**src/rtl/busio_pkg.sv**
```systemverilog
// Shared encodings for the core's bus responder: access sizes and FSM states.
package busio_pkg;

  localparam logic [1:0] SIZE_BYTE = 2'd0;
  localparam logic [1:0] SIZE_HALF = 2'd1;
  localparam logic [1:0] SIZE_WORD = 2'd2;

  typedef enum logic [1:0] {
    IDLE  = 2'd0,
    FETCH = 2'd1,
    MEM   = 2'd2
  } state_t;

endpackage

```
**src/rtl/busio_align.sv**
```systemverilog
// Byte-lane steering: store replication and strobes, load lane pick and extension.
// Purely combinational; the store path and load path are independent.
module busio_align
  import busio_pkg::*;
(
  input  logic [1:0]  st_size,
  input  logic [1:0]  st_lo,
  input  logic [31:0] st_data,
  output logic [31:0] st_wdata,
  output logic [3:0]  st_strobe,
  input  logic [1:0]  ld_size,
  input  logic [1:0]  ld_lo,
  input  logic        ld_signed,
  input  logic [31:0] ld_word,
  output logic [31:0] ld_data
);

  logic [7:0]  ld_byte;
  logic [15:0] ld_half;

  always_comb begin
    st_wdata  = st_data;
    st_strobe = 4'b1111;
    case (st_size)
      SIZE_BYTE: begin
        st_wdata  = {4{st_data[7:0]}};
        st_strobe = 4'b0001 << st_lo;
      end
      SIZE_HALF: begin
        st_wdata  = {2{st_data[15:0]}};
        st_strobe = 4'b0011 << {st_lo[1], 1'b0};
      end
      default: ;
    endcase
  end

  always_comb begin
    case (ld_lo)
      2'd0:    ld_byte = ld_word[7:0];
      2'd1:    ld_byte = ld_word[15:8];
      2'd2:    ld_byte = ld_word[23:16];
      default: ld_byte = ld_word[31:24];
    endcase
    ld_half = ld_lo[1] ? ld_word[31:16] : ld_word[15:0];
    case (ld_size)
      SIZE_BYTE: ld_data = {{24{ld_signed & ld_byte[7]}}, ld_byte};
      SIZE_HALF: ld_data = {{16{ld_signed & ld_half[15]}}, ld_half};
      default:   ld_data = ld_word;
    endcase
  end

endmodule

```
**src/rtl/busio.sv**
```systemverilog
// Arbitrates fetch and data ports onto one valid/ready word bus; one-entry fetch buffer.
// Request latched in IDLE, ext_valid next cycle, ready one cycle after the ext handshake.
module busio
  import busio_pkg::*;
#(
  parameter bit MEM_FIRST = 1'b1
) (
  input  logic        clk,
  input  logic        reset,
  input  logic [31:0] fetch_address,
  output logic [31:0] fetch_data,
  output logic        fetch_ready,
  input  logic [31:0] mem_address,
  input  logic [31:0] mem_store_data,
  input  logic [1:0]  mem_size,
  input  logic        mem_signed,
  input  logic        mem_load,
  input  logic        mem_store,
  output logic [31:0] mem_load_data,
  output logic        mem_ready,
  output logic        ext_valid,
  input  logic        ext_ready,
  output logic [31:0] ext_address,
  output logic        ext_write,
  output logic [31:0] ext_write_data,
  output logic [3:0]  ext_write_strobe,
  input  logic [31:0] ext_read_data
);

  state_t      state_q, state_d;
  logic        ext_valid_q, ext_valid_d;
  logic [31:0] ext_address_q, ext_address_d;
  logic        ext_write_q, ext_write_d;
  logic [31:0] ext_wdata_q, ext_wdata_d;
  logic [3:0]  ext_strobe_q, ext_strobe_d;
  logic        fbuf_valid_q, fbuf_valid_d;
  logic [29:0] fbuf_addr_q, fbuf_addr_d;
  logic [31:0] fbuf_data_q, fbuf_data_d;
  logic        mem_done_q, mem_done_d;
  logic [31:0] load_data_q, load_data_d;
  logic [1:0]  cap_lo_q, cap_lo_d;
  logic [1:0]  cap_size_q, cap_size_d;
  logic        cap_signed_q, cap_signed_d;

  logic        mem_any, mem_req, fetch_miss;
  logic [31:0] st_wdata, ld_data;
  logic [3:0]  st_strobe;
  logic        unused_fetch_lo;

  assign unused_fetch_lo = ^fetch_address[1:0];

  busio_align u_align (
    .st_size   (mem_size),
    .st_lo     (mem_address[1:0]),
    .st_data   (mem_store_data),
    .st_wdata  (st_wdata),
    .st_strobe (st_strobe),
    .ld_size   (cap_size_q),
    .ld_lo     (cap_lo_q),
    .ld_signed (cap_signed_q),
    .ld_word   (ext_read_data),
    .ld_data   (ld_data)
  );

  assign mem_any     = mem_load | mem_store;
  assign mem_req     = mem_any && !mem_done_q;
  assign fetch_ready = fbuf_valid_q && (fbuf_addr_q == fetch_address[31:2]);
  assign fetch_miss  = !fetch_ready;

  assign fetch_data       = fbuf_data_q;
  assign mem_ready        = mem_done_q || !mem_any;
  assign mem_load_data    = load_data_q;
  assign ext_valid        = ext_valid_q;
  assign ext_address      = ext_address_q;
  assign ext_write        = ext_write_q;
  assign ext_write_data   = ext_wdata_q;
  assign ext_write_strobe = ext_strobe_q;

  always_comb begin
    state_d       = state_q;
    ext_valid_d   = ext_valid_q;
    ext_address_d = ext_address_q;
    ext_write_d   = ext_write_q;
    ext_wdata_d   = ext_wdata_q;
    ext_strobe_d  = ext_strobe_q;
    fbuf_valid_d  = fbuf_valid_q;
    fbuf_addr_d   = fbuf_addr_q;
    fbuf_data_d   = fbuf_data_q;
    mem_done_d    = 1'b0;
    load_data_d   = load_data_q;
    cap_lo_d      = cap_lo_q;
    cap_size_d    = cap_size_q;
    cap_signed_d  = cap_signed_q;
    case (state_q)
      IDLE: begin
        if (mem_req && (MEM_FIRST || !fetch_miss)) begin
          state_d       = MEM;
          ext_valid_d   = 1'b1;
          ext_address_d = {mem_address[31:2], 2'b00};
          ext_write_d   = mem_store;
          ext_wdata_d   = mem_store ? st_wdata : 32'h0;
          ext_strobe_d  = mem_store ? st_strobe : 4'b0000;
          cap_lo_d      = mem_address[1:0];
          cap_size_d    = mem_size;
          cap_signed_d  = mem_signed;
        end else if (fetch_miss) begin
          state_d       = FETCH;
          ext_valid_d   = 1'b1;
          ext_address_d = {fetch_address[31:2], 2'b00};
          ext_write_d   = 1'b0;
          ext_wdata_d   = 32'h0;
          ext_strobe_d  = 4'b0000;
        end
      end
      FETCH: begin
        if (ext_ready) begin
          state_d      = IDLE;
          ext_valid_d  = 1'b0;
          fbuf_valid_d = 1'b1;
          fbuf_addr_d  = ext_address_q[31:2];
          fbuf_data_d  = ext_read_data;
        end
      end
      MEM: begin
        if (ext_ready) begin
          state_d     = IDLE;
          ext_valid_d = 1'b0;
          // A result is only presented if the pipeline is still asking for it.
          mem_done_d  = mem_any;
          if (ext_write_q) begin
            if (ext_address_q[31:2] == fbuf_addr_q) fbuf_valid_d = 1'b0;
          end else begin
            load_data_d = ld_data;
          end
        end
      end
      default: state_d = IDLE;
    endcase
  end

  always_ff @(posedge clk or posedge reset) begin
    if (reset) begin
      state_q       <= IDLE;
      ext_valid_q   <= 1'b0;
      ext_address_q <= 32'h0;
      ext_write_q   <= 1'b0;
      ext_wdata_q   <= 32'h0;
      ext_strobe_q  <= 4'b0000;
      fbuf_valid_q  <= 1'b0;
      fbuf_addr_q   <= 30'h0;
      fbuf_data_q   <= 32'h0;
      mem_done_q    <= 1'b0;
      load_data_q   <= 32'h0;
      cap_lo_q      <= 2'd0;
      cap_size_q    <= SIZE_BYTE;
      cap_signed_q  <= 1'b0;
    end else begin
      state_q       <= state_d;
      ext_valid_q   <= ext_valid_d;
      ext_address_q <= ext_address_d;
      ext_write_q   <= ext_write_d;
      ext_wdata_q   <= ext_wdata_d;
      ext_strobe_q  <= ext_strobe_d;
      fbuf_valid_q  <= fbuf_valid_d;
      fbuf_addr_q   <= fbuf_addr_d;
      fbuf_data_q   <= fbuf_data_d;
      mem_done_q    <= mem_done_d;
      load_data_q   <= load_data_d;
      cap_lo_q      <= cap_lo_d;
      cap_size_q    <= cap_size_d;
      cap_signed_q  <= cap_signed_d;
    end
  end

endmodule

```
**config.mk**
```make
export PLATFORM = asap7
export DESIGN_NAME = busio
export DESIGN_NICKNAME = d
export VERILOG_FILES = /design/src/rtl/busio_pkg.sv /design/src/rtl/busio_align.sv /design/src/rtl/busio.sv
export SDC_FILE = /design/constraint.sdc
export NUM_CORES = 1
export LEC_CHECK = 0
export BUFFER_PORTS_ARGS = -buffer_cell BUFx3_ASAP7_75t_R
export CAP_MARGIN = 0
export CORE_MARGIN = 0.5
export CORE_UTILIZATION = 40
export CORNER = BC
export CTS_BUF_LIST = BUFx2_ASAP7_75t_R BUFx4_ASAP7_75t_R BUFx8_ASAP7_75t_R
export DETAILED_ROUTE_END_ITERATION = 12
export GPL_ROUTABILITY_DRIVEN = 0
export HOLD_SLACK_MARGIN = 2.0
export PLACE_DENSITY = 0.66
export SETUP_SLACK_MARGIN = 20.0
export SYNTH_ARGS = -nofsm -noshare
export SYNTH_HDL_FRONTEND = slang
export SYNTH_SLANG_ARGS = --single-unit
export TNS_END_PERCENT = 10
```
**constraint.sdc**
```tcl
# times in ps, capacitances in fF
create_clock -name clk -period 390 [get_ports clk]
set_input_delay 58.5 -clock clk [delete_from_list [all_inputs] [get_ports clk]]
set_output_delay 58.5 -clock clk [all_outputs]
set_load 5 [all_outputs]
```
### Word-level counts from Yosys, hierarchy flattened

Index checks and enable logic that the tools add are counted.

| cells by class | value |
|---|---|
| equal/unequal tests | 15 |
| bitwise logic cells | 4 |
| shift operators | 2 |
| reductions and logical operators | 19 |
| muxes and demuxes | 30 |

Operator list:

| cell | count |
|---|---|
| 32-bit two-way mux | 5 |
| 32-bit one-hot mux with 2 select lines | 2 |
| 30-bit equality test | 2 |
| 8-bit one-hot mux with 3 select lines | 1 |
| 16-bit two-way mux | 1 |
| 4-bit two-way mux | 3 |
| 1-bit two-way mux | 11 |
| 2-bit by 1-bit equality test with 1-bit output (second input constant) | 4 |
| 2-bit logical NOT | 4 |
| 2-bit != test (second input constant) | 4 |
| 4-bit one-hot mux with 2 select lines | 1 |
| 2-bit AND reduction | 4 |
| 2-bit two-way mux | 3 |
| 3-bit AND reduction | 2 |
| 5-bit AND reduction | 1 |
| 2-bit equality test (second input constant) | 2 |
| 2-bit by 1-bit != test with 1-bit output (second input constant) | 2 |
| 1-bit one-hot mux with 2 select lines | 2 |
| 2-bit one-hot mux with 2 select lines | 1 |
| 2-bit nonzero test | 2 |
| 1-bit by 2-bit left shift with 4-bit output (first input constant) | 1 |
| 2-bit by 2-bit left shift with 4-bit output (first input constant) | 1 |
| 3-bit != test (second input constant) | 1 |
| 1-bit bitwise AND | 2 |
| other kinds (6) | 8 |

| word-level totals | value |
|---|---|
| register bits after elaboration | 173 |
| input bits | 136 |
| output and inout bits | 136 |
| logic and storage cells | 84 |

### Logic depth before layout (Yosys ltp)

Gate-level depths: netlist of the first run.

| logic depth | value |
|---|---|
| depth after elaboration | 5 |
| depth in mapped cells | 9 |
| gate-level depth less buffers | 6 |

### By module

Synthesis of the first run repeated with hierarchy kept, for this count alone.

| second synthesis, totals | value |
|---|---|
| cells, all modules | 1,122 |
| area total of the unflattened synthesis | 150.422 um^2 |

Modules (own cells, without submodules):

| module | area each (um^2) | times used | sequential area each (um^2) | cells an instance |
|---|---|---|---|---|
| busio | 131.264 | 1 | 64.823 | 919 |
| busio_align | 19.158 | 1 | 0.000 | 203 |

### Worst setup path after synthesis of the first run

No wires, ideal clock.

| path | value |
|---|---|
| path type | input to output |
| start point | in fetch_address[14] |
| end point | out fetch_ready |
| stages on the path | 6 |
| required time | 331.5 ps |
| data arrival time | 206.4 ps |
| setup slack | 125.1 ps |
| path buffers | 1 |
| cells stage by stage | XNOR2x1 OR4x1 OR5x1 OR4x2 BUFx2 INVx1 |

| on the way | value |
|---|---|
| longest elaborated chain between the ends | 2 |

RTL lines:

| what | line | source |
|---|---|---|
| start: declaration | busio.sv:10 | `input logic [31:0] fetch_address,` |
| 30-bit equality test | busio.sv:67 | `assign fetch_ready = fbuf_valid_q && (fbuf_addr_q == fetch_address[31:2]);` |
| 1-bit logical AND | busio.sv:67 |  |
| end: declaration | busio.sv:12 | `output logic fetch_ready,` |

Every way passes these cells.

### Final worst setup path of the first run

| path | value |
|---|---|
| start point | reg fbuf_addr_q[1] |
| end point | out fetch_ready |

| on the way | value |
|---|---|
| longest elaborated chain between the ends | 2 |

RTL lines:

| what | line | source |
|---|---|---|
| start: declaration | busio.sv:37 | `logic [29:0] fbuf_addr_q, fbuf_addr_d;` |
| start signal: assignment | busio.sv:165 | `fbuf_addr_q <= fbuf_addr_d;` |
| 30-bit equality test | busio.sv:67 |  |
| 1-bit logical AND | busio.sv:67 |  |

Every way passes these cells.

==> out/metrics.cfg, run 1 <==
[status]
status=complete, no violations

[routing]
wl_um=3611
first_iter_violations=326
num_vias=10940
final_antenna_net_count=0
routedWlPerCell_um=2.379
routed_via_density=7.208
drtPass1Iterations=4
drc=0

[sta]
setup_viol=0
skew_ps=5.076
rsz0062_at_grt=no
tns_ps=0
hold_violations=0
fmax_ghz=2.945
min_period_over_period_pct=87.07
worstMarginPinSlew_ps=165.1
slew_violations=0
maxSlewHeadroom_pct=48.41
finalCriticalPeriod_ps=339.6

[placed_design]
port_buffers=267
dp_hpwl_um=2623
place_inst=1486
dpl_cell_area_um2=170.5

[floorplanning]
dieArea_um2=387.8
start_util_pct=40.27
core_um2=347.1
rows=69
die_h_um=19.69
die_w_um=19.69
ioPinCount=272

[clock_tree]
cts.sink_count=171
cts_tree=done
clock-root-buffer=BUFx4
cts_buffers=17
clockBufferDepth=2
post_cts_resized=0
h-tree-depth=4
cts_setup_buffers=0
cts-hold-fix-buffers=0
clk_pin_slew_worst_paths_ps=19
clk_latency_ps=61

[yosys]
synthesis.instances=966
async_flop_share_pct=100.0
ys_warn_count=1
ys_types=33
synth.area.top_cells=DFFASRHQNx1, OA21x2, AO22x1
synth_seq_cells=171
synth_area_per_cell_um2=0.1447
ys.flop_type=DFFASRHQNx1
ys_seq_area_share_pct=46.38
synth_top_cell_area_share_pct=46.38
yosys.area.top_type=DFFASRHQNx1
synthesis.area_um2=139.8

[critical_path]
worst_setup_path_start_kind=flip-flop
cp.required_ps=332
r2r_end=ext_address[9]$_DFFE_PP0P_
criticalPathCategory=flip-flop to output port
rr_startpoint=fbuf_addr_q[1]$_DFFE_PP0P_
critPathArrivalTime_ps=281
path_cells=XNOR2x1 -> OR4x2 -> OR4x1 -> OR4x2 -> INVx1 -> BUFx3
crit_path_top_delay_cell=DFFASRHQNx1
critPathMostFrequentCell=OR4x2
reg2reg_depth=7
cp-end-kind=output port
r2r_slack_ps=86
cp_max_fo=14
slowest_delay_ps=54

[layout]
final_cell_count_no_fill=1518
area_growth_pct=25.53
drive_gt1_share_pct=42.68
nets=1503
antennaDiodeCount=0
fin_area_um2=175.5
utilization_pct=50.56
fillers=1845

[worst_hold_path]
min_to=ext_write_data[4]$_DFFE_PP0P_
holdCritPathClass=input pin to flip-flop
whs_path_depth=2
hold_start=mem_store_data[4]

[pwr]
p_per_area_nw_per_um2=24480
p_leak_nw=90.41
totalPowerFinal_mw=4.296
vdd_drop_max_v=0.004882

[run]
max-cap-violations=0

[global_routing]
grtUsageTotal_pct=11.19
grt_max_degree=64
overflow=0
grt_pass1_vias=10090
grt_pass1_wl_um=5415

per-layer routing:
layer,track usage (%),wire (µm)
M2,26.52,1334
M3,21.56,1714
M4,4.047,448
M5,3.028,114
M6,0,0
M7,0,0
layout by cell type (no fill, tap or decap), drive strengths merged, types with 30 or more instances in the layout:
cell and instances:
OA21 87, AO21 42, AND2 76, OR2 34, AO32 65, XNOR2 52, AO22 54, INV 158
BUF 299, OR3 30, DFFASRHQN 171, NAND2 40, TIEHI 171
power breakdown:
group | internal [mW] | switching (mW) | total, mW
sequential | 1.12 | 0.219 | 1.34
combinational | 1.19 | 1.26 | 2.45
clock | 0.225 | 0.274 | 0.499
layout make-up:
type                            instances  area [µm²]  area share [%]
Clock buffer                           19       3.047           1.737
Clock inverter                         13       1.939           1.105
Inverter                              148       6.503           3.706
Multi-Input combinational cell        576       62.96           35.88
Sequential cell                       171       64.82           36.94
Tap cell                              138       4.024           2.293
Tie cell                              173       7.567           4.312
Timing Repair Buffer                  280       24.61           14.03
cell usage after synthesis, types with 2 or more instances:
| master | count |
|---|---|
| AND3x1 | 26 |
| INVx1 | 148 |
| NAND2x1 | 40 |
| NOR2x1 | 5 |
| AND4x1 | 5 |
| AOI22x1 | 15 |
| OR3x1 | 30 |
| BUFx12f | 2 |
| BUFx2 | 65 |
| XNOR2x1 | 14 |
| OA22x2 | 14 |
| OA21x2 | 87 |
| AND5x1 | 4 |
| OR5x1 | 2 |
| OR4x1 | 5 |
| OAI21x1 | 3 |
| AOI21x1 | 4 |
| AO22x1 | 54 |
| DFFASRHQNx1 | 171 |
| AO21x1 | 42 |
| OA211x2 | 5 |
| OR4x2 | 4 |
| OAI22x1 | 3 |
| AO32x1 | 48 |
| XNOR2x2 | 38 |
| OR2x2 | 34 |
| AO32x2 | 17 |
| AND2x2 | 76 |
registers in the layout (all words and copies together) (netlist names):
name and flops:
mem_done_q 1, fbuf_valid_q 1, cap_lo_q 2, ext_valid 1, mem_load_data 32, ext_write_data 32, ext_address 30, ext_write 1
fbuf_addr_q 30, ext_write_strobe 4, fetch_data 32, cap_signed_q 1, cap_size_q 2, state_q 2
worst max-delay path: cells and delay by family, from the launching register on:
family | cells | cell delay, ps
XOR/XNOR | 1 | 23
buffers and inverters | 2 | 30
AND/OR/NAND/NOR | 3 | 111
flip-flops | 1 | 54
through the flow:
| step | hold WS, ps | setup WS (ps) |
|---|---|---|
| floorplan | 36.02 | 125.1 |
| global placement | 38.25 | 86.00 |
| detailed placement | 38.68 | 86.72 |
| CTS | 8.376 | 48.82 |
| global route | 6.779 | 40.21 |
| finish | 10.33 | 50.42 |
logic make-up (layout without fill, tap and decap cells):
kind of cell | Yosys count | after routing | synth area share [%]
AO/OA/AOI/OAI | 293 | 293 | 24.12
AND/OR/NAND/NOR | 231 | 231 | 14.77
buffers and inverters | 217 | 460 | 8.564
flip-flops | 171 | 171 | 46.38
XOR/XNOR | 52 | 52 | 6.112
other | 2 | 173 | 0.06258
worst max-delay path by stage:
stage                                    endpoint  slack (ps)                       start
finish                                fetch_ready          50  fbuf_addr_q[1]$_DFFE_PP0P_
global route                          fetch_ready          40  fbuf_addr_q[1]$_DFFE_PP0P_
CTS                                   fetch_ready          49  fbuf_addr_q[1]$_DFFE_PP0P_
detailed placement  ext_write_data[1]$_DFFE_PP0P_          87            fetch_address[3]
global placement    ext_write_data[1]$_DFFE_PP0P_          86            fetch_address[3]
floorplan                             fetch_ready         125           fetch_address[14]
No activity file was read; power rests on OpenSTA's default activity.
==> run 2: changes to the inputs <==
HOLD_SLACK_MARGIN = 12.0   (was 2.0)
PLACE_DENSITY = default   (was 0.66)
clock period = 350 ps   (was 390 ps; I/O delays follow)
==> run 2 against run 1 <==
  * Register-to-register slack got worse by 36 ps
  * Die area unchanged
  * Power increased by 13%
  * Critical path type unchanged
  * Sequential power increased by 9.7%
  * Hold slack improved by 4.2 ps
  * Routed wire length increased by 4.1%
  * Critical path depth increased by 1
  * Sequential share of layout area decreased by 0.98 points
==> out/metrics.cfg, run 2 (synthesis gave the netlist of run 1 again) <==
[critical_path]
critPathArrivalTime_ps=268  ; -13 ps
path_cells=XNOR2x1 -> OR4x1 -> OR5x1 -> OR4x2 -> BUFx12f -> INVx1 -> BUFx3
cp-end-kind=output port
crit_buf_inv=3  ; +1
worst_setup_path_start_kind=flip-flop
crit_path_top_delay_cell=DFFASRHQNx1
criticalPathCategory=flip-flop to output port
critical-path-top-delay-family=simple AND/OR/NAND/NOR gates
cp.required_ps=298  ; -34 ps
slowest_delay_ps=49  ; -5 ps
cp_max_fo=6  ; -8

[clock_tree]
clk_pin_slew_worst_paths_ps=14  ; -5 ps
h-tree-depth=4  ; unchanged
clock-root-buffer=BUFx4
clk_latency_ps=62  ; about the same
cts_buffers=17  ; unchanged
cts_tree=done
clockBufferDepth=2  ; unchanged
cts.sink_count=171  ; unchanged

[worst_hold_path]
holdCritPathClass=input pin to async pin

[floorplanning]
core_um2=347.1  ; unchanged
ioPinCount=272  ; unchanged
die_w_um=19.69  ; unchanged
dieArea_um2=387.8  ; unchanged
die_h_um=19.69  ; unchanged
start_util_pct=40.27  ; unchanged
rows=69  ; unchanged

[global_routing]
grt_pass1_vias=10310  ; +2.2%
grt_max_degree=48  ; -25%
overflow=0  ; unchanged
grt_pass1_wl_um=5693  ; +5.1%
grtUsageTotal_pct=11.83  ; +0.64 points

[pwr]
power_frac_seq_pct=30.2  ; -1.1 points
p_sw_mw=1.961  ; +12%
intPower_mw=2.897  ; +14%
p_sw_share_pct=40.36  ; -0.45 points
p_comb_share_pct=58.6  ; +1.5 points
totalPowerFinal_mw=4.858  ; +13%
p_leak_nw=94.99  ; +5.1%
p_per_area_nw_per_um2=26950  ; +10%
clock_power_share_pct=11.2  ; -0.4 points
vdd_drop_max_v=0.006100  ; +25%

[routing]
drtPass1Iterations=4  ; unchanged
wl_m3_um=1782  ; +4.0%
routedWlPerCell_um=2.375  ; -0.14%
routed_via_density=7.138  ; -0.97%
wl_m4_um=470  ; +4.9%
num_vias=11290  ; +3.2%
m2Wirelength_um=1391  ; +4.3%
first_iter_violations=216  ; -34%
wl_um=3758  ; +4.1%
drc=0  ; unchanged
final_antenna_net_count=0  ; unchanged

[sta]
worstMarginPinSlew_ps=151.1  ; -14.00 ps
min_period_over_period_pct=91.58
setup_slack_ps=29.48  ; -20.94 ps
skew_ps=4.866  ; -0.2103 ps
hold_violations=0  ; unchanged
fmax_ghz=3.120
setup_viol=0  ; unchanged
maxSlewHeadroom_pct=52.78  ; +4.4 points
tns_ps=0  ; unchanged
slew_violations=0  ; unchanged
rsz0062_at_grt=no
finalCriticalPeriod_ps=320.5

[layout]
area_growth_pct=28.95
final_cell_mix=BUFx3, DFFASRHQNx1, TIEHIx1
drive_gt1_share_pct=45.22  ; +2.5 points
final_common_cell=BUFx3
final_cell_count_no_fill=1582  ; +4.2%
nets=1567  ; +4.3%
antennaDiodeCount=0  ; unchanged
fillers=1912  ; +3.6%

[placed_design]
place_inst=1493  ; +0.47%
dp_worst_setup_slack_ps=57.16  ; -29.56 ps
dp_hpwl_um=2648  ; +0.96%
port_buffers=267  ; unchanged

[status]
status=complete, no violations

[run]
max-cap-violations=0  ; unchanged

run 2: changes by cell type in the layout (fill, tap and decap cells not counted), moves of 2 or more:
cell / previous run / this run
BUFx3: 278 / 291
INVx2: 0 / 3
CKINVDCx6p67: 2 / 0
BUFx6f: 2 / 8
INVx5: 6 / 2
BUFx2: 2 / 45
BUFx8: 16 / 18
run 2: final cells by class:
class                      count  area [µm²]  share of cell area [%]
tap                          138       4.024                   2.233
timing repair buffer         344       30.12                   16.71
clock inverter                11      0.8456                  0.4692
inverter                     148       6.503                   3.608
tie                          173       7.567                   4.198
sequential                   171       64.82                   35.97
multi-input combinational    576       62.96                   34.93
clock buffer                  21       3.397                   1.885
run 2: path summary, 6_finish.rpt:
check | slack, ps | depth (start not counted) | from | end
setup / recovery | 29 | 7 | fbuf_addr_q[11]$_DFFE_PP0P_ | fetch_ready
hold / removal | 15 | 3 | reset | mem_load_data[14]$_DFFE_PP0P_
setup reg to reg | 49 | 8 | fbuf_addr_q[11]$_DFFE_PP0P_ | ext_write_data[27]$_DFFE_PP0P_
hold reg to reg | 38 | 1 | fbuf_valid_q$_DFFE_PP0P_ | fbuf_valid_q$_DFFE_PP0P_
max in group asynchronous | 240 | 4 | reset | ext_write_data[1]$_DFFE_PP0P_
min in group clk | 17 | 3 | ext_ready | state_q[0]$_DFFE_PP0P_
run 2: layer usage:
| metal | global-route usage, % | up-vias | part of all wire [%] |
|---|---|---|---|
| M5 | 2.502 | 0 | 3.0 |
| M6 | 0 | 0 | 0 |
| M7 | 0 | - | 0 |
| M3 | 22.82 | 829 | 47 |
| M4 | 5.372 | 167 | 13 |
| M2 | 27.63 | 6253 | 37 |
| M1 | - | 4043 | - |
run 2: power groups by stage:
stage | Clock (mW) | Sequential (mW) | Combinational, mW
3_3_place_gp | 0 | 1.50 | 2.77
5_1_grt | 0.571 | 1.49 | 2.94
2_1_floorplan | 0 | 1.47 | 2.14
3_5_place_dp | 0 | 1.50 | 2.78
6_report | 0.544 | 1.47 | 2.84
4_1_cts | 0.551 | 1.47 | 2.84
run 2: metrics by stage:
stage	utilization, %	area (µm²)	hold WS (ps)
2_1_floorplan	-	147.3	36.02
3_3_place_gp	49.40	171.4	37.49
3_5_place_dp	49.40	171.4	37.48
4_1_cts	51.88	180.1	14.02
5_1_grt	51.93	180.2	12.28
6_report	51.93	180.2	14.55
run 2: repair_timing:
item | 4_1_cts | 5_1_grt
setup buffers | 11 | 2
gates cloned | 1 | 0
pin swaps | 1 | 4
endpoints found under the setup margin | 1 | 1
hold endpoints to repair | 66 | 0
resized for setup | 3 | 0
hold buffers | 43 | 0
run 2: tightest hold or removal path, delay by kind of cell:
kind | cells | cell delay (ps)
buf+inv | 3 | 49
==> run 3: changes to the inputs <==
CORE_ASPECT_RATIO = 0.6   (was default)
==> run 3 against run 2 <==
  * Die area rose by 0.32%
  * Critical path type unchanged
  * Flip-flop and latch count unchanged
  * Core utilization down 0.28 points
  * Maximum frequency is 0.15% lower
  * Hold slack better by 1.3 ps
  * Routed wire length grew 4.3%
  * Clock power is 10% higher
  * Setup slack worse by 0.47 ps
  * Power up 1.1%
  * Clock-buffer cell count is 4 lower
  * Critical path depth did not move
==> out/metrics.cfg, run 3 (synthesis gave the netlist of run 1 again) <==
[layout]
utilization_pct=51.65  ; -0.28 points
final_cell_mix=BUFx3, DFFASRHQNx1, TIEHIx1
antennaDiodeCount=0  ; unchanged
final_common_cell=BUFx3
fillers=1857  ; -2.9%
area_growth_pct=27.35
nets=1524  ; -2.7%
drive_gt1_share_pct=43.54  ; -1.7 points

[clock_tree]
cts_tree=done
clockBufferDepth=2  ; unchanged
cts_buffers=17  ; unchanged
clk_latency_ps=52  ; -9 ps
clock-root-buffer=BUFx8
clk_pin_slew_worst_paths_ps=17  ; +3 ps
h-tree-depth=4  ; unchanged
cts.sink_count=171  ; unchanged

[sta]
fmax_ghz=3.115  ; -0.15%
tns_ps=0  ; unchanged
slew_violations=0  ; unchanged
setup_slack_ps=29.01  ; -0.4721 ps
maxSlewHeadroom_pct=22.33  ; -30 points
setup_viol=0  ; unchanged
rsz0062_at_grt=no
hold_violations=0  ; unchanged
skew_ps=5.258  ; +0.3919 ps
min_period_over_period_pct=91.71  ; +0.13 points
finalCriticalPeriod_ps=321.0  ; +0.4721 ps
hold_ws_ps=15.83  ; +1.280 ps
worstMarginPinSlew_ps=248.5  ; +97.44 ps

[routing]
wl_m4_um=533  ; +13%
final_antenna_net_count=0  ; unchanged
routed_via_density=7.470  ; +4.7%
wl_m3_um=1679  ; -5.8%
first_iter_violations=312  ; +44%
routedWlPerCell_um=2.602  ; +9.5%
wl_um=3921  ; +4.3%
m2Wirelength_um=1530  ; +10%
drtPass1Iterations=4  ; unchanged
drc=0  ; unchanged
num_vias=11260  ; -0.31%

[critical_path]
cp-end-kind=output port
worst_setup_path_start_kind=flip-flop
crit_buf_inv=3  ; unchanged
slowest_delay_ps=52  ; +3 ps
cp_max_fo=10  ; +4
path_cells=XNOR2x1 -> OR4x2 -> OR4x2 -> OR4x2 -> BUFx12f -> INVx1 -> BUFx3
critPathMostFrequentCell=OR4x2
cp.required_ps=298  ; about the same
crit_path_top_delay_cell=DFFASRHQNx1
critical-path-top-delay-family=simple AND/OR/NAND/NOR gates
criticalPathCategory=flip-flop to output port
critPathArrivalTime_ps=268  ; about the same

[global_routing]
grt_max_degree=66  ; +38%
grt_pass1_wl_um=5801  ; +1.9%
grt_pass1_vias=10240  ; -0.73%
grtUsageTotal_pct=11.98  ; +0.15 points
overflow=0  ; unchanged

[placed_design]
dp_worst_setup_slack_ps=55.51  ; -1.652 ps
port_buffers=267  ; unchanged
dp_hpwl_um=2804  ; +5.9%

[status]
status=complete, no violations

[pwr]
totalPowerFinal_mw=4.914  ; +1.1%
vdd_drop_max_v=0.006521  ; +6.9%
p_leak_nw=93.50  ; -1.6%
p_per_area_nw_per_um2=27600  ; +2.4%

[run]
max-cap-violations=0  ; unchanged

[floorplanning]
dieArea_um2=389.1  ; +0.32%
die_h_um=15.48  ; -21%
ioPinCount=272  ; unchanged
core_um2=344.6  ; -0.70%
rows=53  ; -23%
start_util_pct=40.56  ; +0.28 points
die_w_um=25.13  ; +28%

[worst_hold_path]
holdCritPathClass=input pin to flip-flop

==> run 3: worst paths after layout <==
kind / from / endpoint / slack (ps) / cells past startpoint
worst max-delay path: fbuf_addr_q[14]$_DFFE_PP0P_ / fetch_ready / 29 / 7
max in group asynchronous: reset / mem_load_data[11]$_DFFE_PP0P_ / 234 / 3
worst min-delay path: mem_store_data[5] / ext_write_data[5]$_DFFE_PP0P_ / 16 / 2
worst min register to register: mem_load_data[9]$_DFFE_PP0P_ / mem_load_data[9]$_DFFE_PP0P_ / 38 / 1
min in group asynchronous: reset / ext_address[3]$_DFFE_PP0P_ / 23 / 2
worst max register to register: fbuf_addr_q[14]$_DFFE_PP0P_ / ext_write_data[30]$_DFFE_PP0P_ / 42 / 8
==> run 3: metrics by stage <==
step,instance area [µm²],std cells
floorplan,147.3,1137
global placement,170.4,1460
detailed placement,170.4,1460
CTS,177.2,1499
global route,178.0,1507
finish,178.0,1507
==> run 3: cell type report <==
type	count	area (µm²)	share of cell area, %
Sequential cell	171	64.82	36.42
Multi-Input combinational cell	576	62.96	35.37
Timing Repair Buffer	301	26.93	15.13
Tie cell	173	7.567	4.251
Inverter	148	6.503	3.653
Clock inverter	15	3.164	1.777
Tap cell	106	3.091	1.736
Clock buffer	17	2.974	1.671
==> run 3: worst reg2reg max path, delay by kind of cell (launching register included) <==
| kind | cells | stage delay, ps |
|---|---|---|
| buffers and inverters | 2 | 54 |
| AND/OR/NAND/NOR | 3 | 101 |
| XOR/XNOR | 1 | 21 |
| flip-flops | 1 | 52 |
| AO/OA/AOI/OAI | 2 | 66 |
==> run 3: per-layer routing <==
| layer | global-route usage [%] | vias to the layer above |
|---|---|---|
| M1 | - | 3954 |
| M2 | 29.51 | 6202 |
| M3 | 20.41 | 879 |
| M4 | 6.138 | 220 |
| M5 | 3.655 | 2 |
| M6 | 0 | 0 |
| M7 | 0 | - |
==> run 3: power breakdown <==
group	total, mW	internal, mW	leakage (nW)	switching, mW
clock network	0.599	0.260	4.04	0.338
registers	1.47	1.25	20.0	0.214
logic	2.85	1.38	69.4	1.47
total	4.91	2.89	93.5	2.02
==> run 3: repair_timing <==
action,in CTS,in global routing
gates resized for setup,2,1
setup endpoints to repair,1,1
hold buffers,0,0
setup buffers,7,7
pin swaps,0,2
cloned,0,1
